==> config.mk <==
export PLATFORM = ihp-sg13g2
export DESIGN_NAME = encoder_frame_scheduler
export DESIGN_NICKNAME = d
export VERILOG_FILES = /design/src/rtl/enc_sched_pkg.sv /design/src/rtl/encoder_frame_scheduler_sym_tick_gen.sv /design/src/rtl/encoder_frame_scheduler.sv
export SDC_FILE = /design/constraint.sdc
export NUM_CORES = 1
export LEC_CHECK = 0
export BUFFER_PORTS_ARGS = -buffer_cell sg13g2_buf_2
export CORE_MARGIN = 18
export CORE_UTILIZATION = 60
export DETAILED_ROUTE_END_ITERATION = 10
export PLACE_DENSITY = 0.85
export SYNTH_ARGS = -nofsm -noshare
export SYNTH_HDL_FRONTEND = slang
export SYNTH_SLANG_ARGS = --single-unit
==> constraint.sdc <==
create_clock -name clk -period 1.9 [get_ports clk]
set_input_delay 0.38 -clock clk [delete_from_list [all_inputs] [get_ports clk]]
set_output_delay 0.38 -clock clk [all_outputs]
set_load 0.05 [all_outputs]
==> src/rtl/enc_sched_pkg.sv <==
// Shared types and default constants for the LED-link encoder frame scheduler.
package enc_sched_pkg;
  typedef enum logic [1:0] {S_IDLE, S_PRE, S_PAY, S_GAP} state_t;

  localparam int         DEF_SYM_DIV = 8;
  localparam logic [7:0] DEF_PRE_PAT = 8'hA5;
  localparam int         DEF_GAP_SYM = 4;
  localparam logic [3:0] REF_RESET   = 4'hF;
endpackage

==> src/rtl/encoder_frame_scheduler_sym_tick_gen.sv <==
// Free-running symbol-rate divider; tick marks the last clk of each symbol.
module sym_tick_gen #(
  parameter int SYM_DIV = 8
) (
  input  logic clk,
  input  logic globalReset,
  output logic tick
);
  localparam int CW = $clog2(SYM_DIV);

  logic [CW-1:0] cnt;

  assign tick = (cnt == CW'(SYM_DIV - 1));

  always_ff @(posedge clk) begin
    if (globalReset)  cnt <= '0;
    else if (tick)    cnt <= '0;
    else              cnt <= cnt + 1'b1;
  end
endmodule

==> src/rtl/encoder_frame_scheduler.sv <==
// Frames host words as preamble + payload + idle gap on reData at symbol rate,
// toggling balanceCLK on every symbol boundary while data flows.
module encoder_frame_scheduler
  import enc_sched_pkg::*;
#(
  parameter int                 SYM_DIV = DEF_SYM_DIV,
  parameter int                 WORD_W  = 16,
  parameter int                 PRE_LEN = 8,
  parameter logic [PRE_LEN-1:0] PRE_PAT = DEF_PRE_PAT,
  parameter int                 GAP_SYM = DEF_GAP_SYM
) (
  input  logic              clk,
  input  logic              globalReset,
  input  logic [WORD_W-1:0] word_data,
  input  logic              word_valid,
  output logic              word_ready,
  input  logic              burst_en,
  input  logic [3:0]        ref_cfg,
  output logic [3:0]        REF4Bits,
  output logic              reData,
  output logic              balanceCLK,
  output logic              busy,
  output logic              word_done
);
  localparam int PW = (PRE_LEN > 1) ? $clog2(PRE_LEN) : 1;
  localparam int WW = (WORD_W > 1) ? $clog2(WORD_W) : 1;
  localparam int GW = $clog2(GAP_SYM + 1);

  state_t            state;
  logic [PW-1:0]     pre_idx;
  logic [WW-1:0]     pay_idx;
  logic [GW-1:0]     gap_cnt;
  logic [WORD_W-1:0] shift;
  logic              pending;
  logic              tick;
  logic              accept;

  assign accept = word_valid && word_ready;

  sym_tick_gen #(.SYM_DIV(SYM_DIV)) u_tick (
    .clk         (clk),
    .globalReset (globalReset),
    .tick        (tick)
  );

  always_ff @(posedge clk) begin
    if (globalReset) begin
      state      <= S_IDLE;
      pre_idx    <= '0;
      pay_idx    <= '0;
      gap_cnt    <= '0;
      shift      <= '0;
      pending    <= 1'b0;
      word_ready <= 1'b0;
      reData     <= 1'b0;
      balanceCLK <= 1'b0;
      busy       <= 1'b0;
      word_done  <= 1'b0;
      REF4Bits   <= REF_RESET;
    end else begin
      word_done <= 1'b0;
      case (state)
        S_IDLE: begin
          if (tick) REF4Bits <= ref_cfg;
          if (accept) begin
            shift   <= word_data;
            pending <= 1'b1;
          end
          if (tick && (pending || accept)) begin
            state      <= S_PRE;
            pre_idx    <= PW'(PRE_LEN - 1);
            reData     <= PRE_PAT[PRE_LEN-1];
            balanceCLK <= ~balanceCLK;
            busy       <= 1'b1;
            pending    <= 1'b0;
            word_ready <= 1'b0;
          end else begin
            word_ready <= !(pending || accept);
          end
        end
        S_PRE: begin
          if (tick) begin
            balanceCLK <= ~balanceCLK;
            if (pre_idx == '0) begin
              state   <= S_PAY;
              pay_idx <= WW'(WORD_W - 1);
              reData  <= shift[WORD_W-1];
            end else begin
              pre_idx <= pre_idx - 1'b1;
              reData  <= PRE_PAT[pre_idx - 1'b1];
            end
          end
        end
        S_PAY: begin
          // The last symbol's bit is already in reData, so a chained word may
          // overwrite the shift register as soon as it is accepted.
          if (accept) begin
            shift   <= word_data;
            pending <= 1'b1;
          end
          if (tick) begin
            if (pay_idx == '0) begin
              word_done  <= 1'b1;
              pending    <= 1'b0;
              word_ready <= 1'b0;
              if (pending || accept) begin
                pay_idx    <= WW'(WORD_W - 1);
                reData     <= accept ? word_data[WORD_W-1] : shift[WORD_W-1];
                balanceCLK <= ~balanceCLK;
              end else begin
                state   <= S_GAP;
                gap_cnt <= '0;
                reData  <= 1'b0;
              end
            end else begin
              pay_idx    <= pay_idx - 1'b1;
              reData     <= shift[pay_idx - 1'b1];
              balanceCLK <= ~balanceCLK;
              word_ready <= (pay_idx == WW'(1)) && burst_en;
            end
          end else begin
            word_ready <= (pay_idx == '0) && burst_en && !(pending || accept);
          end
        end
        S_GAP: begin
          word_ready <= 1'b0;
          if (tick) begin
            if (gap_cnt == GW'(GAP_SYM - 1)) begin
              state      <= S_IDLE;
              busy       <= 1'b0;
              word_ready <= 1'b1;
            end else begin
              gap_cnt <= gap_cnt + 1'b1;
            end
          end
        end
        default: state <= S_IDLE;
      endcase
    end
  end
endmodule
# Word level (Yosys, flattened, before mapping)
# Memories as Yosys holds them, arrays and structs flattened.
# Index checks and enable logic that the tools add are counted.
[op_classes] shifts=0 reduce_logical=29 bitwise_logic=3 n_mul=0 add_sub_neg=4 muxes=57 div_mod_pow=0 n_lt_le_gt_ge=2 n_eq_ne=17
[op_table] op="$mux 1" n=26
[op_table] op="$mux 3" n=8
[op_table] op="$mux 4" n=5
[op_table] op="$ne 2x2->1 const B" n=10
[op_table] op="$mux 2" n=8
[op_table] op="$pmux 3 s2" n=2
[op_table] op="$reduce_and 4->1" n=3
[op_table] op="$reduce_and 5->1" n=2
[op_table] op="$reduce_bool 2->1" n=5
[op_table] op="$pmux 1 s3" n=3
[op_table] op="$pmux 2 s4" n=1
[op_table] op="$pmux 4 s2" n=1
[op_table] op="$reduce_and 8->1" n=1
[op_table] op="$add 3x1->3 const B" n=2
[op_table] op="$reduce_and 6->1" n=1
[op_table] op="$reduce_bool 3->1" n=2
[op_table] op="$logic_and 1x1->1" n=5
[op_table] op="$lt 4x5->1 const B" n=1
[op_table] op="$bmux 1 s4" n=1
[op_table] op="$eq 2x2->1 const B" n=2
[op_table] op="$eq 4x1->1 const B" n=1
[op_table] op="$logic_not 4->1" n=1
[op_table] op="$lt 3x4->1 const B" n=1
[op_table] op="$pmux 1 s2" n=2
[op_table] op="14 further kinds" n=18
[totals] register_bits=41 latch_bits=0 inputBits=24 romBits=8 mem_bits_rw=0 memories=1
[memory_table] memory="(no name shown)" words=8 width=1 read_ports=1 rd_ports_with_merged_regs=0 wr=0 line="encoder_frame_scheduler.sv:90" source="reData <= PRE_PAT[pre_idx - 1'b1];"

# Longest topological paths before layout
# Gate-level depths: netlist (run 1).
[depth] word_depth=6 depth_mapped=7 mapped_depth_nobuf=5

# Hierarchy
# Synthesis (run 1) repeated with hierarchy kept, for this count alone.
[unflattened] cells_unflattened=258 hier_area_um2=4107.8
[by_module_without_submodules] mod="encoder_frame_scheduler" area_per_inst_um2=3866.5 cells_each=246 n_inst=1
[by_module_without_submodules] mod="sym_tick_gen" area_per_inst_um2=241.3 cells_each=12 n_inst=1

# Worst setup path before layout (run 1)
# No wires, ideal clock.
[synth_path] kind="register to register" start="register word_ready" end="register pay_idx[0]" path_slack_ns=0.773 path_buffers=1 period_less_slack_ns=1.127 path_stages_with_launch=7 setup_ns=0.117 t_arrival_ns=1.010 required_time_ns=1.783 cell_sequence="dfrbpq_1 > a21o_1 > buf_8 > o21ai_1 > a21oi_2 > mux2_1 > and2_1"
[synth_via] elab_chain_cells=4
[synth_lines] element="start, declared" line="encoder_frame_scheduler.sv:16" source="output logic word_ready,"
[synth_lines] element="start signal, assigned" line="encoder_frame_scheduler.sv:78" source="word_ready <= !(pending || accept);"
[synth_lines] element="start signal, assigned" line="encoder_frame_scheduler.sv:119" source="word_ready <= (pay_idx == WW'(1)) && burst_en;"
[synth_lines] element="start signal, assigned" line="encoder_frame_scheduler.sv:122" source="word_ready <= (pay_idx == '0) && burst_en && !(pending || accept);"
[synth_lines] element="$logic_and 1x1->1" line="encoder_frame_scheduler.sv:38" source="assign accept = word_valid && word_ready;"
[synth_lines] element="$logic_or 1x1->1" line="encoder_frame_scheduler.sv:106" source="if (pending || accept) begin"
[synth_lines] element="$ne 3x3->1 (no source line)"
[synth_lines] element="$reduce_and 5->1 (no source line)"
[synth_lines] element="end signal, assigned" line="encoder_frame_scheduler.sv:86" source="pay_idx <= WW'(WORD_W - 1);"
[synth_lines] element="end signal, assigned" line="encoder_frame_scheduler.sv:107" source="pay_idx <= WW'(WORD_W - 1);"
[synth_lines] element="end signal, assigned" line="encoder_frame_scheduler.sv:116" source="pay_idx <= pay_idx - 1'b1;"
[synth_lines] element="end, declared" line="encoder_frame_scheduler.sv:31" source="logic [WW-1:0] pay_idx;"
# No other way between the ends.
# A chain may end at the register's enable or synchronous reset.

# Final worst setup path (run 1)
[layout_path] start="register state[0]" end="register pay_idx[3]"
[layout_via] elab_chain_cells=3 word_cells_on_any_way=9 classes_between="eq/ne: 6; mux: 1; reduce/logical: 2"
[layout_lines] element="start, declared" line="encoder_frame_scheduler.sv:29" source="state_t state;"
[layout_lines] element="start signal, assigned" line="encoder_frame_scheduler.sv:48" source="state <= S_IDLE;"
[layout_lines] element="start signal, assigned" line="encoder_frame_scheduler.sv:70" source="state <= S_PRE;"
[layout_lines] element="start signal, assigned" line="encoder_frame_scheduler.sv:85" source="state <= S_PAY;"
[layout_lines] element="$eq 2x2->1 or $eq 2x1->1 (tied branches)" line="encoder_frame_scheduler.sv:62" source="case (state)"
[layout_lines] element="$ne 3x3->1 (no source line) (tied with other cells)"
[layout_lines] element="$reduce_and 5->1 (no source line)"
# Parallel ways exist; a longest one is shown, timed or not.

==> qor.yml, run 1 <==
start_util_pct: 62.6
timing.hold.ws_ns: 0.277
ant_nets: 0
crit_type: "reg2reg"
synth_warnings: 1
fin_skew_ns: 0.00502
design_area_mm2: 0.00479
multiInputGateArea_mm2: 0.00183
worstMarginPinSlew_ns: 0.217
syn_area_mm2: 0.00408
syn_area_per_cell_um2: 16.1
synth-seq-cells: 41
syn_to_final_growth_pct: 17.3
power_mw: 1.68
cp_max_fo: 7
wl_per_cell_um: 20.2
worstHoldStart: "gap_cnt[2]"
power.switching_mw: 0.269
cts_made_buffers: 9
final_layout_size_suffix_gt1_share_pct: 12.9
cp-end-kind: "flip-flop"
die_area_mm2: 0.0140
critical_path.startpoint_type: "flip-flop"
placed_cells_incl_taps: 332
grt_max_degree: 9
drt_iter0_markers: 112
antenna_found_initial: 0
htree_levels: 3
cts_sinks: 41
synth.top_cells.by_area: "dfrbpq_1, nand2_1, a21oi_1, o21ai_1, nor2_1"
finalSetupViolCount: 0
synth_cell_types: 34
cts_tree: "done"
slew_viol_final: 0
status: "completed"
remaining_drc_errors: 0
drv_fanout: 0
clk_path_buf_depth: 2
rsz0062_at_grt: "false"
min_to: "gap_cnt[2]"
taps: 0
die_h_um: 118
min_path_cells: 2
cts_root_buf: "buf_4"
dpl-instance-area_mm2: 0.00462
grt_pass1_wl_mm: 11.7
io_buffers: 32
num_vias: 1916
maxCapViolations: 0
overflow: 0
fin_cells: 348
p_int_mw: 1.41
antenna_cells: 0
arrival_ns: 1.44
dpl.hpwl_mm: 5.51
rows: 21
max_freq_mhz: 739
boundaryPins: 33
track_usage_pct: 7.58
yosysSeqAreaShare_pct: 49.2
nFillCells: 314
die_x_um: 118
hold_path_class: "reg2reg"
drt_first_pass_iters: 4
clkTransAtPathRegs_ns: 0.04
ff2ff_setup_slack_ns: 0.55
synth.top_cell.area_share_pct: 49.2
hold_viol: 0
ctsResizeCount: 0
place.gp.congestion: 0.487
r2r-end: "pay_idx[3]"
ir_drop_v: 0.00335
clkLatencyLatePin_ns: 0.23
synth_top_cell_by_area: "dfrbpq_1"
cts_setup_buffers: 0
clkPwrFrac_pct: 22.9
worstPathRequired_ns: 1.99
synthCells: 254
final-seq-area_mm2: 0.00201
min_period_ns: 1.35
seqPwrFrac_pct: 71.3
core_mm2: 0.00652
nets: 367
reg2reg_depth: 6
drt_wl_total_mm: 7.02
cts_hold_buffers: 0
max-slew-margin-rel_pct: 91.4
rr_startpoint: "state[0]"
viasPerCell: 5.51
power.leakage_nw: 128
post-route-period-util_pct: 71.2
power_frac_comb_pct: 5.8
powerDensity_mw_per_mm2: 350
grt_pass1_vias: 1986
setup_tns_ns: 0
p_sw_share_pct: 16.0
registers in the layout (all words and copies together) (netlist names), 2 cells and up:
name and cells:
shift 16, REF4Bits 4, pay_idx 4, gap_cnt 3, pre_idx 3, u_tick.cnt 3
state 2
cells in the mapped netlist:
cell type / n
a21o_1: 4
nor3_1: 7
nand2_1: 48
and2_1: 6
mux4_1: 2
dfrbpq_1: 41
a22oi_1: 4
inv_1: 7
nand2b_1: 10
or2_1: 1
a21oi_1: 25
or3_1: 1
nor2_1: 18
mux2_2: 2
and3_1: 1
xnor2_1: 1
o21ai_1: 20
buf_8: 1
nor2b_1: 12
nand3_1: 7
nor4_1: 2
xor2_1: 1
nor3_2: 1
nand3b_1: 2
mux2_1: 3
buf_4: 4
buf_16: 1
nand4_1: 1
or4_1: 3
a221oi_1: 7
buf_2: 1
buf_1: 8
tiehi: 1
a21oi_2: 1
cell families after synthesis:
kind of cell              Yosys count  synth area share, %
buffers and inverters              22                 5.69
other                               1                0.178
and+or+nand+nor                   120                 24.8
DFF                                41                 49.2
muxes                               7                 4.18
xor gates and xnor gates            2                0.712
AOI/OAI and AO/OA                  61                 15.2
per-layer routing:
layer | global-route usage (%) | wire length [µm]
Metal3 | 11.6 | 2930
Metal4 | 0 | 299
Metal2 | 19.8 | 3790
Metal5 | 0 | 0
worst max-delay path, stage by stage (launching register included):
cell,delay [ns]
dfrbpq_1,0.25
buf_1,0.17
nand2b_1,0.15
or4_1,0.26
a21oi_2,0.12
o21ai_1,0.08
a221oi_1,0.17
final cells by class:
type | instances | share of cell area, %
clock inverter | 7 | 0.796
sequential | 41 | 42.0
clock buffer | 9 | 2.73
inverter | 7 | 0.796
multi-input combinational | 190 | 38.2
timing repair buffer | 53 | 9.25
tie | 41 | 6.22
stage by stage:
| stage | util, % | setup slack (ns) |
|---|---|---|
| global route | 73.5 | 0.427 |
| finish | 73.5 | 0.547 |
| detailed placement | 70.9 | 0.546 |
| global placement | 70.9 | 0.591 |
| CTS | 73.5 | 0.559 |
| floorplan | - | 0.773 |
worst max-delay path by stage:
stage                    start          to  slack (ns)
floorplan           word_ready  pay_idx[0]        0.77
global placement    word_valid  pay_idx[0]        0.59
detailed placement  word_valid  pre_idx[1]        0.55
CTS                   state[0]  pay_idx[3]        0.56
global route          state[0]  pay_idx[3]        0.43
finish                state[0]  pay_idx[3]        0.55
placed cells by master, fill, tap and decap left out, drive strengths merged, types with 3 or more instances in the layout:
| cell | instances |
|---|---|
| nand2 | 48 |
| inv | 14 |
| tiehi | 41 |
| nand2b | 10 |
| mux2 | 5 |
| a22oi | 4 |
| o21ai | 20 |
| nor3 | 8 |
| a21o | 4 |
| nand3 | 7 |
| and2 | 6 |
| nor2 | 18 |
| a221oi | 7 |
| a21oi | 26 |
| nor2b | 12 |
| buf | 62 |
| dfrbpq | 41 |
| or4 | 3 |
power groups by stage:
stage                     clock, mW  combinational, mW  sequential [mW]
after global placement            0             0.0936             1.21
after detailed placement          0             0.0953             1.21
after floorplan                   0             0.0632             1.21
final                         0.384             0.0976             1.20
after CTS                     0.397             0.0960             1.20
after global routing          0.434              0.110             1.20
Power figures use the tool's default switching activity.
==> inputs of run 2 (changes only) <==
Settings changed: CORE_UTILIZATION 60 to 57, PLACE_DENSITY 0.85 to 0.81.
Clock period 1.9 ns to 1.4 ns, I/O delays scaled along.
==> run 2 against run 1 <==
  * Die area is 3.6% higher
  * Fmax is 13% higher
  * Via count is 2.7% higher
  * Non-clock buffer count is 2 higher
  * Register-to-register slack worse by 0.35 ns
  * Largest cell class unchanged
  * Critical path type unchanged
==> qor.yml, run 2 (same netlist as run 1, synthesis figures left out) <==
fin_skew_ns: 0.00515
dpl.hpwl_mm: 5.54
clkLatencyLatePin_ns: 0.23
p_int_mw: 1.91
power_frac_comb_pct: 5.9
cts_setup_buffers: 0
grt_pass1_wl_mm: 11.8
power.leakage_nw: 154
cp-end-kind: "flip-flop"
nets: 369
antenna_cells: 0
design_area_mm2: 0.00480
ctsResizeCount: 0
mostFrequentLayoutCells: "nand2_1, dfrbpq_1, tiehi, buf_2, a21oi_1"
cts_made_buffers: 9
place_ws_ns: 0.194
core_mm2: 0.00699
top_register: "shift"
max-slew-margin-rel_pct: 91.1
slew_viol_final: 0
finalSetupViolCount: 0
grt_pass1_vias: 2056
antenna_found_initial: 0
rsz0062_at_grt: "false"
crit_type: "reg2reg"
die_area_mm2: 0.0145
syn_to_final_growth_pct: 17.8
grt_max_degree: 9
drt_iter0_markers: 115
start_util_pct: 58.4
timing.hold.ws_ns: 0.219
crit_family: "compound AO/OA/AOI/OAI gates"
htree_levels: 3
critical_path.startpoint_type: "flip-flop"
wl_per_cell_um: 20.2
final_common_cell: "nand2_1"
drt_first_pass_iters: 4
viasPerCell: 5.62
worstPathRequired_ns: 1.48
setup_tns_ns: 0
dpl-instance-area_mm2: 0.00464
worstMarginPinSlew_ns: 0.223
cts_hold_buffers: 0
crit_path_frequent_cell: "a221oi_1"
power.switching_mw: 0.375
clkTransAtPathRegs_ns: 0.05
worstPathCellList: "buf_1 -> nor2b_1 -> a221oi_1 -> nor2b_1 -> a221oi_1 -> a221oi_1"
io_buffers: 32
seqPwrFrac_pct: 70.9
hold_path_class: "in2reg"
overflow: 0
power_mw: 2.29
status: "completed"
powerDensity_mw_per_mm2: 476
post-route-period-util_pct: 85.7
drv_fanout: 0
clk_path_buf_depth: 2
arrival_ns: 1.28
die_x_um: 121
cp_num_buf_inv: 1
cp_max_fo: 6
remaining_drc_errors: 0
cts_root_buf: "buf_4"
num_vias: 1967
ant_nets: 0
boundaryPins: 33
critPathMaxStageDelay_ns: 0.26
ir_drop_v: 0.00991
largest_reg_flops: 16
taps: 0
cts_sinks: 41
cts_tree: "done"
p_sw_share_pct: 16.4
maxCapViolations: 0
die_h_um: 121
drt_wl_total_mm: 7.09
max_freq_mhz: 834
reg_top3: "shift (16), REF4Bits (4), pay_idx (4)"
place.gp.congestion: 0.474
track_usage_pct: 7.28
final_layout_size_suffix_gt1_share_pct: 13.4
critPathSlowestCell: "dfrbpq_1"
hold_viol: 0
clkPwrFrac_pct: 23.2
min_period_ns: 1.20
finalWorstSetupSlack_ns: 0.200
rows: 22
run 2: cell types whose count changed in the layout (fill, tap and decap cells not counted), sizes merged:
cell	delta
buf	+2
run 2: final cells by class:
type	count	area [µm²]
fill	358	2180
sequential	41	2010
tie	41	298
inverter	7	38.1
clock buffer	9	131
multi-input combinational	190	1830
timing repair buffer	55	461
clock inverter	7	38.1
run 2: worst register-to-register path, stage by stage (launching register included):
cell,delay [ns]
dfrbpq_1,0.26
buf_1,0.17
nor2b_1,0.19
a221oi_1,0.11
nor2b_1,0.08
a221oi_1,0.10
a221oi_1,0.15
run 2: final timing paths:
path	depth (start not counted)	slack [ns]	from	end
max	6	0.20	pay_idx[1]	reData
min	3	0.22	word_data[3]	shift[3]
max reg2reg	6	0.20	pay_idx[1]	reData
min reg2reg	2	0.28	gap_cnt[2]	gap_cnt[2]
run 2: per-stage QoR:
step	instances	util [%]
final	350	68.8
after global routing	350	68.8
after CTS	350	68.8
after detailed placement	334	66.4
after global placement	334	66.4
after floorplan	294	-
run 2: power groups by stage:
stage	registers [mW]	logic (mW)	clock network, mW
finish	1.62	0.134	0.532
global route	1.62	0.151	0.591
CTS	1.62	0.133	0.540
detailed placement	1.64	0.131	0
global placement	1.64	0.129	0
floorplan	1.64	0.0857	0
run 2: per-layer routing:
metal | vias up | wire length [µm] | global-route usage (%)
Metal3 | 24 | 3120 | 11.3
Metal4 | 2 | 143 | 0
Metal2 | 882 | 3810 | 18.7
Metal1 | 1059 | - | -
Metal5 | - | 8 | 0
==> inputs of run 3 (changes only) <==
Settings changed: RECOVER_POWER set to 25.
==> run 3 against run 2 <==
  * Critical path depth did not move
  * Core utilization down 0.29 points
  * Clock-buffer cell count stayed put
  * Via count hardly changed
  * Non-clock buffer count stayed put
  * Global-route usage unchanged
  * Total power fell by 0.24%
  * Sequential power about the same
  * Flip-flop and latch count unchanged
  * Register-to-register slack is essentially flat
  * Clock power shrank 0.8%
  * Fmax fell by 0.32%
  * Critical endpoint unchanged
  * Highest routed layer is now Metal4
==> qor.yml, run 3 (same netlist as run 1, synthesis figures left out) <==
critical_path.startpoint_type: "flip-flop"
routed.top_layer: "Metal4"
cts_tree: "done"
drv_fanout: 0
die_x_um: 121
startpoint: "pay_idx[1]"
ff2ff_setup_slack_ns: 0.20
nFillCells: 360
grt_pass1_vias: 2056
setup_tns_ns: 0
io_buffers: 32
boundaryPins: 33
top_register: "shift"
rows: 22
maxCapViolations: 0
min_period_ns: 1.20
die_area_mm2: 0.0145
p_int_mw: 1.91
ant_nets: 0
rsz0062_at_grt: "false"
cp_max_fo: 6
antenna_found_initial: 0
place_ws_ns: 0.194
cts_root_buf: "buf_4"
r2r-end: "reData"
worstMarginPinSlew_ns: 0.236
drt_wl_total_mm: 7.06
rr_startpoint: "pay_idx[1]"
cts_setup_buffers: 0
clkTransAtPathRegs_ns: 0.05
finalWorstSetupSlack_ns: 0.196
core_mm2: 0.00699
reg_top3: "shift (16), REF4Bits (4), pay_idx (4)"
crit_type: "reg2reg"
taps: 0
final_common_cell: "nand2_1"
p_sw_share_pct: 16.3
arrival_ns: 1.28
dr_wl_metal3_mm: 3.10
nets: 369
drt_first_pass_iters: 4
post-route-period-util_pct: 86.0
drt_iter0_markers: 87
num_vias: 1966
mostFrequentLayoutCells: "nand2_1, dfrbpq_1, tiehi, buf_1, a21oi_1"
power.switching_mw: 0.371
start_util_pct: 58.4
max-slew-margin-rel_pct: 90.6
syn_to_final_growth_pct: 17.3
htree_levels: 3
ctsResizeCount: 0
hold_viol: 0
die_h_um: 121
track_usage_pct: 7.28
worstHoldStart: "word_data[3]"
power_frac_comb_pct: 5.8
remaining_drc_errors: 0
viasPerCell: 5.62
slew_viol_final: 0
cts_made_buffers: 9
ir_drop_v: 0.00994
clk_path_buf_depth: 2
cts_hold_buffers: 0
worstPathRequired_ns: 1.48
min_to: "shift[3]"
overflow: 0
hold_path_class: "in2reg"
grt_pass1_wl_mm: 11.8
grt_max_degree: 9
clkPwrFrac_pct: 23.1
status: "completed"
final_layout_size_suffix_gt1_share_pct: 10.3
power.leakage_nw: 154
min_path_cells: 3
place.gp.congestion: 0.474
largest_reg_flops: 16
antenna_cells: 0
dpl.hpwl_mm: 5.54
wl_metal2_mm: 3.76
fin_skew_ns: 0.00500
clkLatencyLatePin_ns: 0.22
wl_per_cell_um: 20.2
finalSetupViolCount: 0
seqPwrFrac_pct: 71.1
metal4RoutedLength_um: 196
powerDensity_mw_per_mm2: 477
cts_sinks: 41
fin_cells: 350
placed_cells_incl_taps: 334
reg2reg_depth: 6
max_freq_mhz: 831
cp-end-kind: "flip-flop"
run 3: changes by cell type in the layout (fill, tap and decap cells not counted):
cell and change:
buf_1 +11, buf_2 -11
run 3: how the worst max path moves through the flow:
stage                 endpoint  slack (ns)
finish                  reData        0.20
global route            reData        0.09
CTS                     reData        0.19
detailed placement      reData        0.19
global placement        reData        0.21
floorplan           pay_idx[0]        0.27
run 3: cell type report:
cell class | count | area, µm² | area share [%]
clock buffer | 9 | 131 | 2.73
clock inverter | 7 | 38.1 | 0.796
inverter | 7 | 38.1 | 0.796
multi-input combinational | 190 | 1830 | 38.3
sequential | 41 | 2010 | 42.0
tie | 41 | 298 | 6.22
timing repair buffer | 55 | 441 | 9.22
run 3: layer usage:
layer   vias up  GRT usage [%]
Metal1     1059              -
Metal2      871           18.7
Metal3       36           11.3
Metal4        0              0
Metal5        -              0
run 3: power groups by stage:
stage               combinational, mW  clock [mW]  sequential [mW]
floorplan                      0.0857           0             1.64
global placement                0.129           0             1.64
detailed placement              0.131           0             1.64
CTS                             0.133       0.540             1.62
global route                    0.149       0.591             1.62
finish                          0.133       0.528             1.62
run 3: per-stage QoR:
stage / total power [mW] / utilization, % / area, µm² / hold WS [ns]
after floorplan: 1.73 / - / 4370 / 0.252
after global placement: 1.77 / 66.4 / 4640 / 0.267
after detailed placement: 1.77 / 66.4 / 4640 / 0.270
after CTS: 2.29 / 68.8 / 4800 / 0.211
after global routing: 2.36 / 68.5 / 4780 / 0.194
final: 2.28 / 68.5 / 4780 / 0.223
run 3: critical path, stage by stage, from the launching register on:
cell and delay [ns]:
dfrbpq_1 0.26, buf_1 0.17, nor2b_1 0.19, a221oi_1 0.11, nor2b_1 0.08, a221oi_1 0.10, a221oi_1 0.14
